==> src/rtl/bubble_pkg.sv <==
// Shared definitions for the bubble output path: access type encodings,
// the invalid cycle marker and the serializer FSM state type.
package bubble_pkg;

    localparam logic [2:0] ACC_RST  = 3'b000;
    localparam logic [2:0] ACC_STBY = 3'b001;
    localparam logic [2:0] ACC_BOOT = 3'b110;
    localparam logic [2:0] ACC_USER = 3'b111;
    localparam logic [2:0] ACC_IDLE = 3'b100;
    localparam logic [2:0] ACC_SWAP = 3'b101;

    // Cycle number reported by the timing generator for invalid/preamble cycles
    localparam logic [12:0] BOUT_INVALID_CYCLE = 13'd8191;

    typedef enum logic [1:0] {
        S_IDLE  = 2'd0,
        S_REQ   = 2'd1,
        S_WAIT  = 2'd2,
        S_DRIVE = 2'd3
    } bout_state_e;

endpackage

==> src/rtl/tick_edge_detect.sv <==
// Quarter-cycle phase decoder for the bubble output serializer.
// cycle_start_o is a registered one-cycle strobe on a change of the ticks
// to 0; drive_win_o (ticks 1 or 2) and drive_end_o (ticks 3) qualify the
// data window directly from the live ticks so the data lines follow the
// phase with a single register stage.
module tick_edge_detect (
    input  logic       clk_i,
    input  logic       rst_ni,
    input  logic [1:0] ticks_i,
    output logic       cycle_start_o,
    output logic       drive_win_o,
    output logic       drive_end_o
);

    logic [1:0] ticks_q;
    logic       cycle_start_q;

    // Keep the previous phase and register the change-to-zero strobe
    always_ff @(posedge clk_i or negedge rst_ni) begin
        if (!rst_ni) begin
            ticks_q       <= 2'd3;
            cycle_start_q <= 1'b0;
        end else begin
            ticks_q       <= ticks_i;
            cycle_start_q <= (ticks_i == 2'd0) && (ticks_q != 2'd0);
        end
    end

    assign cycle_start_o = cycle_start_q;
    assign drive_win_o   = (ticks_i == 2'd1) || (ticks_i == 2'd2);
    assign drive_end_o   = (ticks_i == 2'd3);

endmodule

==> src/rtl/bubble_output_serializer.sv <==
// Bubble output serializer: for each valid bubble output cycle, fetches one
// byte from the page/boot buffer, selects a nibble and drives it onto DOUT
// during ticks 1-2. Optional fetch timeout with DERR pulse is built when the
// macro BOUT_TIMEOUT_EN is defined; otherwise DERR stays 0.
module bubble_output_serializer
    import bubble_pkg::*;
#(
    parameter int BUF_LAT_MAX = 100
) (
    input  logic        MCLK,
    input  logic        nRESET,
    input  logic [2:0]  ACCTYPE,
    input  logic [12:0] BOUTCYCLENUM,
    input  logic [1:0]  BOUTTICKS,
    output logic        BUF_RD,
    output logic [12:0] BUF_ADDR,
    input  logic        BUF_ACK,
    input  logic [7:0]  BUF_DATA,
    output logic [3:0]  DOUT,
    output logic        DERR
);

    bout_state_e state_q, state_d;
    logic [12:0] addr_q, addr_d;
    logic        sel_q, sel_d;
    logic [3:0]  nib_q, nib_d;
    logic [3:0]  dout_q, dout_d;
    logic        buf_rd_q, buf_rd_d;
    logic        derr_q, derr_d;

    logic        cycle_start;
    logic        drive_win;
    logic        drive_end;
    logic        start_evt;
    logic        tmo_hit;

    tick_edge_detect u_tick_edge_detect (
        .clk_i         (MCLK),
        .rst_ni        (nRESET),
        .ticks_i       (BOUTTICKS),
        .cycle_start_o (cycle_start),
        .drive_win_o   (drive_win),
        .drive_end_o   (drive_end)
    );

    // A fetch only starts for data-carrying access types with a real cycle number
    assign start_evt = cycle_start && ACCTYPE[1] && (BOUTCYCLENUM != BOUT_INVALID_CYCLE);

`ifdef BOUT_TIMEOUT_EN
    localparam int CNT_W = $clog2(BUF_LAT_MAX + 1);

    logic [CNT_W-1:0] cnt_q, cnt_d;

    assign tmo_hit = (cnt_q == CNT_W'(BUF_LAT_MAX - 1));

    // Count MCLKs spent waiting in S_REQ; restarts on every new request
    always_comb begin
        cnt_d = '0;
        if ((state_q == S_REQ) && !start_evt) begin
            cnt_d = cnt_q + 1'b1;
        end
    end

    // Timeout counter register
    always_ff @(posedge MCLK or negedge nRESET) begin
        if (!nRESET) begin
            cnt_q <= '0;
        end else begin
            cnt_q <= cnt_d;
        end
    end
`else
    assign tmo_hit = 1'b0;
`endif

    // Next state, latched request fields and next registered outputs
    always_comb begin
        state_d = state_q;
        addr_d  = addr_q;
        sel_d   = sel_q;
        nib_d   = nib_q;
        derr_d  = 1'b0;

        if (!ACCTYPE[1]) begin
            state_d = S_IDLE;
        end else if (start_evt) begin
            // Also covers a restart when the tick sequence glitches mid-fetch
            state_d = S_REQ;
            addr_d  = {(ACCTYPE == ACC_USER), BOUTCYCLENUM[12:1]};
            sel_d   = BOUTCYCLENUM[0];
        end else begin
            case (state_q)
                S_REQ: begin
                    if (drive_end) begin
                        state_d = S_IDLE;
                    end else if (BUF_ACK) begin
                        nib_d   = sel_q ? BUF_DATA[7:4] : BUF_DATA[3:0];
                        state_d = drive_win ? S_DRIVE : S_WAIT;
                    end else if (tmo_hit) begin
                        state_d = S_IDLE;
                        derr_d  = 1'b1;
                    end
                end
                S_WAIT: begin
                    if (drive_end) begin
                        state_d = S_IDLE;
                    end else if (drive_win) begin
                        state_d = S_DRIVE;
                    end
                end
                S_DRIVE: begin
                    if (drive_end) begin
                        state_d = S_IDLE;
                    end
                end
                default: state_d = S_IDLE;
            endcase
        end

        buf_rd_d = (state_d == S_REQ);
        dout_d   = ((state_d == S_DRIVE) && drive_win) ? nib_d : 4'd0;
    end

    // State and output registers
    always_ff @(posedge MCLK or negedge nRESET) begin
        if (!nRESET) begin
            state_q  <= S_IDLE;
            addr_q   <= 13'd0;
            sel_q    <= 1'b0;
            nib_q    <= 4'd0;
            dout_q   <= 4'd0;
            buf_rd_q <= 1'b0;
            derr_q   <= 1'b0;
        end else begin
            state_q  <= state_d;
            addr_q   <= addr_d;
            sel_q    <= sel_d;
            nib_q    <= nib_d;
            dout_q   <= dout_d;
            buf_rd_q <= buf_rd_d;
            derr_q   <= derr_d;
        end
    end

    assign BUF_RD   = buf_rd_q;
    assign BUF_ADDR = addr_q;
    assign DOUT     = dout_q;
    assign DERR     = derr_q;

endmodule

==> config.mk <==
export PLATFORM = ihp-sg13g2
export DESIGN_NAME = bubble_output_serializer
export DESIGN_NICKNAME = d
export VERILOG_FILES = /design/src/rtl/bubble_pkg.sv /design/src/rtl/tick_edge_detect.sv /design/src/rtl/bubble_output_serializer.sv
export SDC_FILE = /design/constraint.sdc
export NUM_CORES = 1
export LEC_CHECK = 0
export BUFFER_PORTS_ARGS = -buffer_cell sg13g2_buf_2
export CAP_MARGIN = 25
export CORE_ASPECT_RATIO = 2
export CORE_MARGIN = 22
export CORE_UTILIZATION = 25
export DETAILED_ROUTE_END_ITERATION = 10
export PLACE_DENSITY_LB_ADDON = 0.12
export RECOVER_POWER = 100
export REMOVE_ABC_BUFFERS = 1
export SYNTH_ARGS = -nofsm -noshare
export SYNTH_HDL_FRONTEND = slang
export SYNTH_HIERARCHICAL = 1
export SYNTH_SLANG_ARGS = --single-unit
export TNS_END_PERCENT = 10
==> constraint.sdc <==
create_clock -name MCLK -period 1.45 [get_ports MCLK]
set_input_delay 0.145 -clock MCLK [delete_from_list [all_inputs] [get_ports MCLK]]
set_output_delay 0.145 -clock MCLK [all_outputs]
set_load 0.05 [all_outputs]
Yosys cells after proc, flatten, opt, wreduce, memory -nomap -nowiden
Cells that the tools add are included.
Widths: inputs -> output; s select.
- output and inout bits: 19
- bits of input ports: 29
- flip-flop bits (word level): 28
- mux-type cells: 16
- equality and inequality tests: 10
- reduce and logical (&&, ||, !) cells: 8
- operators by type and width (operator ; number):
    $mux 4 ; 7
    $mux 2 ; 7
    $ne 13x13->1 const B ; 1
    $eq 2x2->1 const B ; 5
    $eq 2x1->1 const B ; 3
    $pmux 2 s3 ; 1
    $logic_and 1x1->1 ; 4
    $eq 3x3->1 const B ; 1
    $logic_not 2->1 ; 1
    $reduce_and 2->1 ; 1
    $reduce_bool 2->1 ; 1
    $logic_or 1x1->1 ; 1
    $mux 1 ; 1

Depth between registers and ports, before layout
Gate-level depths: netlist of the first run.
- word-level depth: 11
- gate-level depth with buffers: 7

Cells and area by module
The synthesis of the first run kept the hierarchy.
- modules (own cells, without submodules) (module ; instances ; cells each ; sequential area each (sq um) ; area each (sq um)):
    bubble_output_serializer ; 1 ; 88 ; 1224.7 ; 2063.0
    tick_edge_detect ; 1 ; 9 ; 147.0 ; 203.2

Least setup slack after synthesis of the first run
Ideal clock, no wire load.
- path kind: input to register
- start: input port BOUTCYCLENUM[8]
- end: register nib_q[0]
- path slack: 0.501 ns
- stages: 4
- data required time: 1.328 ns
- data arrival time: 0.828 ns
- buffers on the path: 0
- cells stage by stage: nand4_1 > or4_1 > a21oi_2 > mux2_1
- word-level cells in the longest chain between the ends: 4
- RTL lines (item ; RTL line ; source):
    from (decl) ; bubble_output_serializer.sv:13 ; input logic [12:0] BOUTCYCLENUM,
    $ne 13x13->1 ; bubble_output_serializer.sv:47 ; assign start_evt = cycle_start && ACCTYPE[1] && (BOUTCYCLENUM != BOUT_INVALID_CYCLE);
    $logic_and 1x1->1 ; bubble_output_serializer.sv:47 ;
    $mux 4 ; bubble_output_serializer.sv:86 ; end else if (start_evt) begin
    $mux 4 ; bubble_output_serializer.sv:84 ; if (!ACCTYPE[1]) begin
    via nib_d[0] ; bubble_output_serializer.sv:26 ; logic [3:0] nib_q, nib_d;
    to (signal assigned) ; bubble_output_serializer.sv:138 ; nib_q <= nib_d;
    to (decl) ; bubble_output_serializer.sv:26 ;
The timed path passes the listed nets, and every way through them passes these cells.
A chain may end at the register's enable or synchronous reset.

Worst setup path in the final report of the first run
- start: register u_tick_edge_detect.cycle_start_q (netlist: u_tick_edge_detect/cycle_start_o)
- end: register addr_q[1] (netlist: BUF_ADDR[1])
- word-level cells in the longest chain between the ends: 3
- RTL lines (item ; RTL line ; source):
    from (decl) ; tick_edge_detect.sv:16 ; logic cycle_start_q;
    from (signal assigned) ; tick_edge_detect.sv:25 ; cycle_start_q <= (ticks_i == 2'd0) && (ticks_q != 2'd0);
    $logic_and 1x1->1 (2 in series) ; bubble_output_serializer.sv:47 ;
    $reduce_and 2->1 (no source line) ; -- ;
    to (signal assigned) ; bubble_output_serializer.sv:136 ; addr_q <= addr_d;
    to (decl) ; bubble_output_serializer.sv:24 ; logic [12:0] addr_q, addr_d;
No other way between the ends.

==> results of run 1 <==
stage by stage:
stage,hold WS (ns),power (mW)
6_report,0.111,1.88
5_1_grt,0.109,1.96
3_5_place_dp,0.252,1.65
4_1_cts,0.0786,1.93
2_1_floorplan,0.204,1.51
3_3_place_gp,0.251,1.64
flip-flops by register name (all words and copies together) (netlist names):
signal / cells
BUF_ADDR: 13
DOUT: 4
u_tick_edge_detect/ticks_q: 2
nib_q: 4
BUF_RD: 1
sel_q: 1
u_tick_edge_detect/cycle_start_o: 1
state_q: 2
layer usage:
metal / global-route usage / vias up
Metal2: 0.0912 / 355
Metal1: - / 469
Metal3: 0.0508 / 2
Metal4: 0 / 0
Metal5: 0 / -
cell type report:
class                           instances  area, sq um
Timing Repair Buffer                   52          421
Fill cell                             623         6180
Multi-Input combinational cell         60          811
Clock buffer                            5         72.6
Tie cell                                1         7.26
Sequential cell                        28         1370
Inverter                                5         27.2
final timing paths:
kind	startpoint	end	slack, ns	depth (start not counted)
max	u_tick_edge_detect/cycle_start_o$_DFF_PN0_	BUF_ADDR[1]$_DFFE_PN0P_	0.26	4
min	BOUTTICKS[0]	u_tick_edge_detect/ticks_q[0]$_DFF_PN1_	0.11	2
max reg2reg	u_tick_edge_detect/cycle_start_o$_DFF_PN0_	BUF_ADDR[1]$_DFFE_PN0P_	0.26	4
min reg2reg	u_tick_edge_detect/ticks_q[0]$_DFF_PN1_	u_tick_edge_detect/cycle_start_o$_DFF_PN0_	0.26	1
max in group asynchronous	nRESET	nib_q[1]$_DFF_PN0_	0.73	3
min in group asynchronous	nRESET	BUF_ADDR[10]$_DFFE_PN0P_	0.25	1
worst max-delay path, cell delays in order, from the launching register on:
cell,delay [ns]
dfrbpq_1,0.22
inv_1,0.07
nor3_2,0.30
buf_1,0.27
mux2_2,0.22
Yosys cell counts, drive strengths merged, types with 2 or more instances:
library cell / count
nor2: 3
buf: 3
nand4: 2
nand2: 3
dfrbpq: 28
nand2b: 2
mux2: 26
a21oi: 7
nor2b: 6
nor3: 2
inv: 5
and2: 2
nand3: 2
cells by family (layout without fill, tap and decap cells):
group / count (synthesis) / count (layout) / share of synthesized area
xor gates and xnor gates: 1 / 1 / 0.00641
buffers and inverters: 8 / 62 / 0.0288
and+or+nand+nor: 25 / 25 / 0.108
AOI/OAI and AO/OA: 8 / 8 / 0.0368
other: 1 / 1 / 0.00320
muxes: 26 / 26 / 0.211
DFF: 28 / 28 / 0.605
power by group:
group	switching, mW	internal [mW]	total [mW]
Sequential	0.0428	1.20	1.24
Clock	0.151	0.128	0.279
Combinational	0.208	0.156	0.364
Total	0.401	1.48	1.88
==> run summary, run 1 <==
max-fanout violation count = 0
grt ovf = 0
setup total negative slack = 0 ns
maximum fanout along the worst path = 8
final setup fails = 0
die height = 179 um
peak supply drop = 6.01 mV
first-pass GRT wire length = 6.88 mm
Distinct cells, synth = 23
Worst-path clk slew = 0.05 ns
dpl cell area = 2690 sq um
worst clock skew = 0.00140 ns
Worst-Skew Late Latency = 0.19 ns
post_cts resized = 0
Final HPWL DP = 3.91 mm
drt first pass iters = 3
total leakage power = 392 nW
Nets = 182
startpoint types = flip-flop
crit path capture type = flip-flop
number of placed cells counting well taps = 146
post-CTS setup repair buffer count = 0
clock buffer depth = 2
WP data arrival = 1.27 ns
# H-tree levels = 2
via count = 826
Final Util = 0.305
post-route cell area = 2710 sq um
WL per Instance = 30.3 um
CTS Hold Bufs = 0
core area = 8890 sq um
FP Rows = 35
Metal3 WL = 1.97 mm
clk sinks = 28
die width = 111 um
die area = 19900 sq um
wire length on Metal2 = 2.59 mm
initial antenna violation count = 0
CTS root buf = buf_4
CTS Buf Count = 5
final non-filler cell total = 151
Max Slew Vio Count = 0
Final ANT Viol Nets = 0
total I/O pin count = 48
Min Clock Period, post-route = 1.19 ns
DR top layer = Metal4
most frequent cells in the layout = dfrbpq_1, buf_1, buf_2
Initial DRC Count = 35
Metal4 routed wirelength = 15 um
Syn Area/Cell = 23.4 sq um
PD cells = 694 nW/um^2
CTS tree = done
Antenna Cells = 0
Placer Congestion = 0.525
Starting Density = 0.255
Synth Flop Type = dfrbpq_1
vias in the first global route = 953
worst slew pin tran = 0.337 ns
Final Hold Fails = 0
RSZ-0062 raised after global routing = false
Syn-to-layout area delta = 19.6%
YS warnings = 4
maxcap violations = 0
GRT Resource Usage Total = 0.0341
final worst slack = 0.262 ns
worst hold-check path type = primary input to flip-flop
status = finished, final reports clean
CP Class = flip-flop to flip-flop
Buffers on Ports = 46
synthesized instance count = 97
WL final = 4.57 mm
largest area contributor in the netlist = dfrbpq_1
slew margin rel. = 0.866
Tapcells = 0
Synth Register Bits = 28
dpl ws = 0.208 ns
sequential share of the synthesized area = 0.605
DRC viols = 0
share of cells above drive strength 1 = 0.232
synth top area cells = dfrbpq_1, mux2_1, mux2_2
largest net degree at the start of global routing = 9
drt via density = 5.47
Synth top area share = 0.605
Tcrit/Tclk final = 0.819
maximum clock frequency = 842 MHz
synthesized area = 2270 sq um
CP required = 1.53 ns
No activity file was read; power rests on OpenSTA's default activity.
==> inputs of run 2 (changes only) <==
Clock period 1.45 ns to 1.15 ns, I/O delays scaled along.
==> run 2 against run 1 <==
Via count rose by 2.1%. Non-clock buffer count did not move. Power rose by 27%. Register-to-register slack got worse by 0.13 ns. Final cell count did not move. First-iteration DRC count fell by 8.6%. Largest power group unchanged. Sequential power rose by 26%.
==> run summary, run 2 (same netlist as run 1, synthesis figures left out) <==
PD cells = 885 nW/um^2 (+27%)
peak supply drop = 4.36 mV (-27%)
Critical Path, Cell by Cell = nor2b_1 > nand3_1 > a21oi_1 > mux2_1
CP Class = flip-flop to flip-flop
WL per Instance = 31.2 um (+3.0%)
Buffers on Ports = 46 (unchanged)
via count = 843 (+2.1%)
CTS Hold Bufs = 0 (unchanged)
worst slew pin tran = 0.239 ns (-0.0982 ns)
WL final = 4.71 mm (+3.0%)
post-CTS setup repair buffer count = 0 (unchanged)
Bufs and invs on worst path = 0 (-2)
drt via density = 5.58 (+2.1%)
WP data arrival = 1.10 ns (-0.17 ns)
Max Slew Vio Count = 0 (unchanged)
Min Clock Period, post-route = 1.02 ns (-0.168 ns)
FP Rows = 35 (unchanged)
largest net degree at the start of global routing = 9 (unchanged)
maximum fanout along the worst path = 4 (-4)
dpl cell area = 2700 sq um (+0.20%)
Final Util = 0.303 (-0.00184)
number of placed cells counting well taps = 146 (unchanged)
final non-filler cell total = 151 (unchanged)
drt first pass iters = 4 (+1)
post-route cell area = 2690 sq um (-0.60%)
vias in the first global route = 941 (-1.3%)
die height = 179 um (unchanged)
most frequent cells in the layout = dfrbpq_1, buf_1, buf_2
CTS tree = done
initial antenna violation count = 0 (unchanged)
worst hold-check path type = primary input to flip-flop
slowest CP cell = a21oi_1
Final ANT Viol Nets = 0 (unchanged)
slew margin rel. = 0.905 (+0.0392)
DRC viols = 0 (unchanged)
CTS Buf Count = 5 (unchanged)
Metal3 WL = 2.02 mm (+2.5%)
Metal4 routed wirelength = 76 um (+410%)
most common cell after layout, fill and taps aside = dfrbpq_1
total I/O pin count = 48 (unchanged)
clock share of power = 0.150 (+0.002)
Flop pwr share = 0.656 (-0.002)
setup total negative slack = 0 ns (unchanged)
CTS root buf = buf_4
Tapcells = 0 (unchanged)
Antenna Cells = 0 (unchanged)
max FFs per register = 13 (unchanged)
CP delay by family, top = simple AND/OR/NAND/NOR gates
Initial DRC Count = 32 (-8.6%)
fillers = 611 (-1.9%)
final setup fails = 0 (unchanged)
share of cells above drive strength 1 = 0.225 (-0.00662)
RSZ-0062 raised after global routing = false
# H-tree levels = 2 (unchanged)
NetSw = 0.518 mW (+29%)
Worst-Skew Late Latency = 0.20 ns (about the same)
die area = 19900 sq um (unchanged)
grt ovf = 0 (unchanged)
Worst-path clk slew = 0.05 ns (about the same)
post_cts resized = 0 (unchanged)
CP required = 1.23 ns (-0.30 ns)
total leakage power = 395 nW (+0.68%)
max-fanout violation count = 0 (unchanged)
Starting Density = 0.255 (unchanged)
status = finished, final reports clean
Slowest Stage Delay on Critical Path = 0.22 ns (-0.08 ns)
Final HPWL DP = 4.02 mm (+2.9%)
Final Hold Slack = 0.0694 ns (-0.0415 ns)
Nets = 182 (unchanged)
crit path capture type = flip-flop
wire length on Metal2 = 2.62 mm (+1.1%)
Final Hold Fails = 0 (unchanged)
maxcap violations = 0 (unchanged)
Comb power frac = 0.194 (about the same)
clock buffer depth = 2 (unchanged)
first-pass GRT wire length = 7.06 mm (+2.6%)
core area = 8890 sq um (unchanged)
clk sinks = 28 (unchanged)
Tcrit/Tclk final = 0.886 (+0.0674)
P_int = 1.86 mW (+26%)
Placer Congestion = 0.525 (about the same)
GRT Resource Usage Total = 0.0352 (+0.00105)
Syn-to-layout area delta = 18.9%
startpoint types = flip-flop
worst clock skew = 0.00790 ns (+0.00650 ns)
switch share = 0.217 (+0.00402)
die width = 111 um (unchanged)
maximum clock frequency = 981 MHz (+16%)
-- run 2: changes by cell type in the layout (fill, tap and decap cells not counted) --
cell / before / now
buf_2: 24 / 25
nor3_1: 1 / 2
nor3_2: 1 / 0
nor4_1: 0 / 1
nor4_2: 1 / 0
buf_1: 28 / 27
-- run 2: final timing paths --
kind	cells after the start	start	slack, ns	endpoint
setup reg to reg	4	state_q[0]$_DFF_PN0_	0.13	nib_q[2]$_DFF_PN0_
max in group asynchronous	2	nRESET	0.60	BUF_ADDR[3]$_DFFE_PN0P_
setup / recovery	4	state_q[0]$_DFF_PN0_	0.13	nib_q[2]$_DFF_PN0_
hold reg to reg	1	u_tick_edge_detect/ticks_q[1]$_DFF_PN1_	0.29	u_tick_edge_detect/cycle_start_o$_DFF_PN0_
min in group asynchronous	1	nRESET	0.26	BUF_ADDR[10]$_DFFE_PN0P_
hold / removal	2	BOUTTICKS[0]	0.07	u_tick_edge_detect/ticks_q[0]$_DFF_PN1_
-- run 2: layout make-up --
cell class              count  area (sq um)  share of cell area
flip-flops and latches     28          1370               0.509
clock buffers               5          72.6              0.0269
repair buffers             52           423               0.157
multi-input cells          60           793               0.294
tie cells                   1          7.26             0.00269
inverters                   5          27.2              0.0101
-- run 2: through the flow --
step / worst slack (ns) / power, mW
2_1_floorplan: 0.142 / 1.91
3_3_place_gp: 0.0659 / 2.07
3_5_place_dp: 0.0608 / 2.08
4_1_cts: 0.120 / 2.44
5_1_grt: 0.0369 / 2.48
6_report: 0.131 / 2.38
-- run 2: power by group through the flow --
stage	Combinational, mW	Clock [mW]	Sequential, mW
floorplan	0.176	0	1.73
global placement	0.493	0	1.58
detailed placement	0.499	0	1.58
CTS	0.496	0.371	1.57
global route	0.494	0.406	1.58
finish	0.462	0.357	1.56
-- run 2: metal layers --
metal / share of wire / track usage / vias up
Metal1: - / - / 467
Metal2: 0.56 / 0.0937 / 366
Metal3: 0.43 / 0.0527 / 10
Metal4: 0.016 / 0 / 0
Metal5: 0 / 0 / -
==> inputs of run 3 (changes only) <==
Settings changed: CORE_ASPECT_RATIO 2 to default, CORE_UTILIZATION 25 to 50, CTS_CLUSTER_DIAMETER from default to 30.
==> run 3 against run 2 <==
Count of clock-buffer cells in the layout did not move. Sequential cell count did not move. Final area rose by 0.13%. First-iteration DRC count fell by 31%. Combinational power rose by 0.9%. Final cell count rose by 1.3%. Setup slack got worse by 0.014 ns. Critical path type unchanged. Critical endpoint is now DOUT[1]$_DFF_PN0_.
==> run summary, run 3 (same netlist as run 1, synthesis figures left out) <==
status = finished, final reports clean
register area = 1370 sq um (unchanged)
multi-input logic area = 809 sq um (+2.1%)
Flop pwr share = 0.677 (+0.021)
# H-tree levels = 2 (unchanged)
drt first pass iters = 3 (-1)
slowest CP cell = dfrbpq_1
PD cells = 848 nW/um^2 (-4.1%)
worst slew pin tran = 0.236 ns (-0.00277 ns)
most common cell after layout, fill and taps aside = buf_2
Final ANT Viol Nets = 0 (unchanged)
Critical Path, Cell by Cell = nor2b_1 > nand3_1 > buf_1 > mux2_1 > nor2b_1
Final Hold Fails = 0 (unchanged)
grt ovf = 0 (unchanged)
Critical R2R Launch = state_q[0]$_DFF_PN0_
max FFs per register = 13 (unchanged)
FP Rows = 17 (-51%)
Final HPWL DP = 3.53 mm (-12%)
peak supply drop = 5.46 mV (+25%)
Starting Density = 0.525 (+0.270)
post_cts resized = 0 (unchanged)
worst clock skew = 0.00976 ns (+0.00186 ns)
total leakage power = 116 nW (-71%)
setup total negative slack = 0 ns (unchanged)
switch share = 0.220 (+0.00307)
total I/O pin count = 48 (unchanged)
CP Class = flip-flop to flip-flop
CTS tree = done
slew margin rel. = 0.906 (+0.00110)
maximum fanout along the worst path = 3 (-1)
Tcrit/Tclk final = 0.898 (+0.0118)
post-CTS setup repair buffer count = 0 (unchanged)
Power Total = 2.29 mW (-4.0%)
Min Clock Period, post-route = 1.03 ns (+0.0136 ns)
Reg2Reg Setup Slack = 0.12 ns (about the same)
NetSw = 0.504 mW (-2.6%)
WP data arrival = 1.12 ns (+0.02 ns)
Placer Congestion = 0.528 (+0.69%)
P_int = 1.78 mW (-4.3%)
CP required = 1.24 ns (about the same)
startpoint types = flip-flop
Slowest Stage Delay on Critical Path = 0.22 ns (about the same)
WL per Instance = 27.5 um (-12%)
most used cell, CP = nor2b_1
Worst-Skew Late Latency = 0.21 ns (about the same)
Nets = 184 (+1.1%)
CTS root buf = buf_2
CTS Buf Count = 5 (unchanged)
die height = 111 um (-38%)
Syn-to-layout area delta = 19.1%
maximum clock frequency = 968 MHz (-1.3%)
Buffers on Ports = 46 (unchanged)
critical hold path startpoint = BOUTTICKS[0]
share of cells above drive strength 1 = 0.235 (+0.0101)
first-pass GRT wire length = 6.52 mm (-7.7%)
largest net degree at the start of global routing = 9 (unchanged)
max-fanout violation count = 0 (unchanged)
fillers = 224 (-63%)
clock share of power = 0.119 (-0.031)
RSZ-0062 raised after global routing = false
die width = 111 um (unchanged)
Tapcells = 0 (unchanged)
die area = 12400 sq um (-38%)
most frequent cells in the layout = buf_2, buf_1, dfrbpq_1
Comb power frac = 0.204 (+0.010)
initial antenna violation count = 0 (unchanged)
drt via density = 5.71 (+2.3%)
Worst Reg-to-Reg Cells = 5 (+1)
CTS Hold Bufs = 0 (unchanged)
clock buffer depth = 2 (unchanged)
Antenna Cells = 0 (unchanged)
DRC viols = 0 (unchanged)
WL final = 4.20 mm (-11%)
GRT Resource Usage Total = 0.0506 (+0.0155)
worst hold-check path type = primary input to flip-flop
clk sinks = 28 (unchanged)
via count = 874 (+3.7%)
Hold Path Depth = 2 (unchanged)
Worst-path clk slew = 0.08 ns (+0.03 ns)
Final Hold Slack = 0.0570 ns (-0.0124 ns)
maxcap violations = 0 (unchanged)
core area = 4320 sq um (-51%)
Max Slew Vio Count = 0 (unchanged)
FF-to-FF End = DOUT[1]$_DFF_PN0_
final setup fails = 0 (unchanged)
vias in the first global route = 1003 (+6.6%)
crit path capture type = flip-flop
worst hold endpoint = u_tick_edge_detect/ticks_q[0]$_DFF_PN1_
Initial DRC Count = 22 (-31%)
## run 3: changes by cell type in the layout (fill, tap and decap cells not counted), sizes merged
cell	delta
buf	+2
## run 3: layout make-up
class,instances,area share
Multi-Input combinational cell,60,0.300
Clock buffer,5,0.0168
Inverter,5,0.0101
Sequential cell,28,0.508
Tie cell,1,0.00269
Timing Repair Buffer,54,0.162
## run 3: critical path, delay by kind of cell (launching register included)
| family | cells | cell delay, ns |
|---|---|---|
| AND/OR/NAND/NOR | 3 | 0.40 |
| multiplexers | 1 | 0.14 |
| buffers and inverters | 1 | 0.15 |
| flip-flops | 1 | 0.22 |
## run 3: power by group through the flow
stage	logic, mW	clock network, mW	registers [mW]
after global placement	0.487	0	1.58
after detailed placement	0.495	0	1.58
final	0.466	0.273	1.55
after CTS	0.495	0.282	1.55
after floorplan	0.176	0	1.73
after global routing	0.500	0.312	1.56
## run 3: metrics by stage
step	worst slack (ns)	utilization	instances	area, sq um
after floorplan	0.142	-	94	2230
after global placement	0.0565	0.626	148	2710
after detailed placement	0.0380	0.626	148	2710
after CTS	0.111	0.637	153	2750
after global routing	0.0208	0.625	153	2700
final	0.117	0.625	153	2700
## run 3: per-layer routing
metal / GRT usage / wire (um) / vias to the layer above
Metal4: 0.00156 / 47 / 0
Metal2: 0.135 / 2370 / 392
Metal1: - / - / 469
Metal3: 0.0741 / 1790 / 13
Metal5: 0 / 0 / -
## run 3: worst max path at each step
stage          slack [ns]  cells past startpoint                                        from                      end
2_1_floorplan        0.14                      3  u_tick_edge_detect/cycle_start_o$_DFF_PN0_  BUF_ADDR[0]$_DFFE_PN0P_
3_3_place_gp         0.06                      5                             BOUTCYCLENUM[2]       nib_q[2]$_DFF_PN0_
3_5_place_dp         0.04                      5                             BOUTCYCLENUM[2]       nib_q[2]$_DFF_PN0_
4_1_cts              0.11                      5                        state_q[0]$_DFF_PN0_        DOUT[1]$_DFF_PN0_
5_1_grt              0.02                      5                        state_q[0]$_DFF_PN0_        DOUT[0]$_DFF_PN0_
6_report             0.12                      5                        state_q[0]$_DFF_PN0_        DOUT[1]$_DFF_PN0_
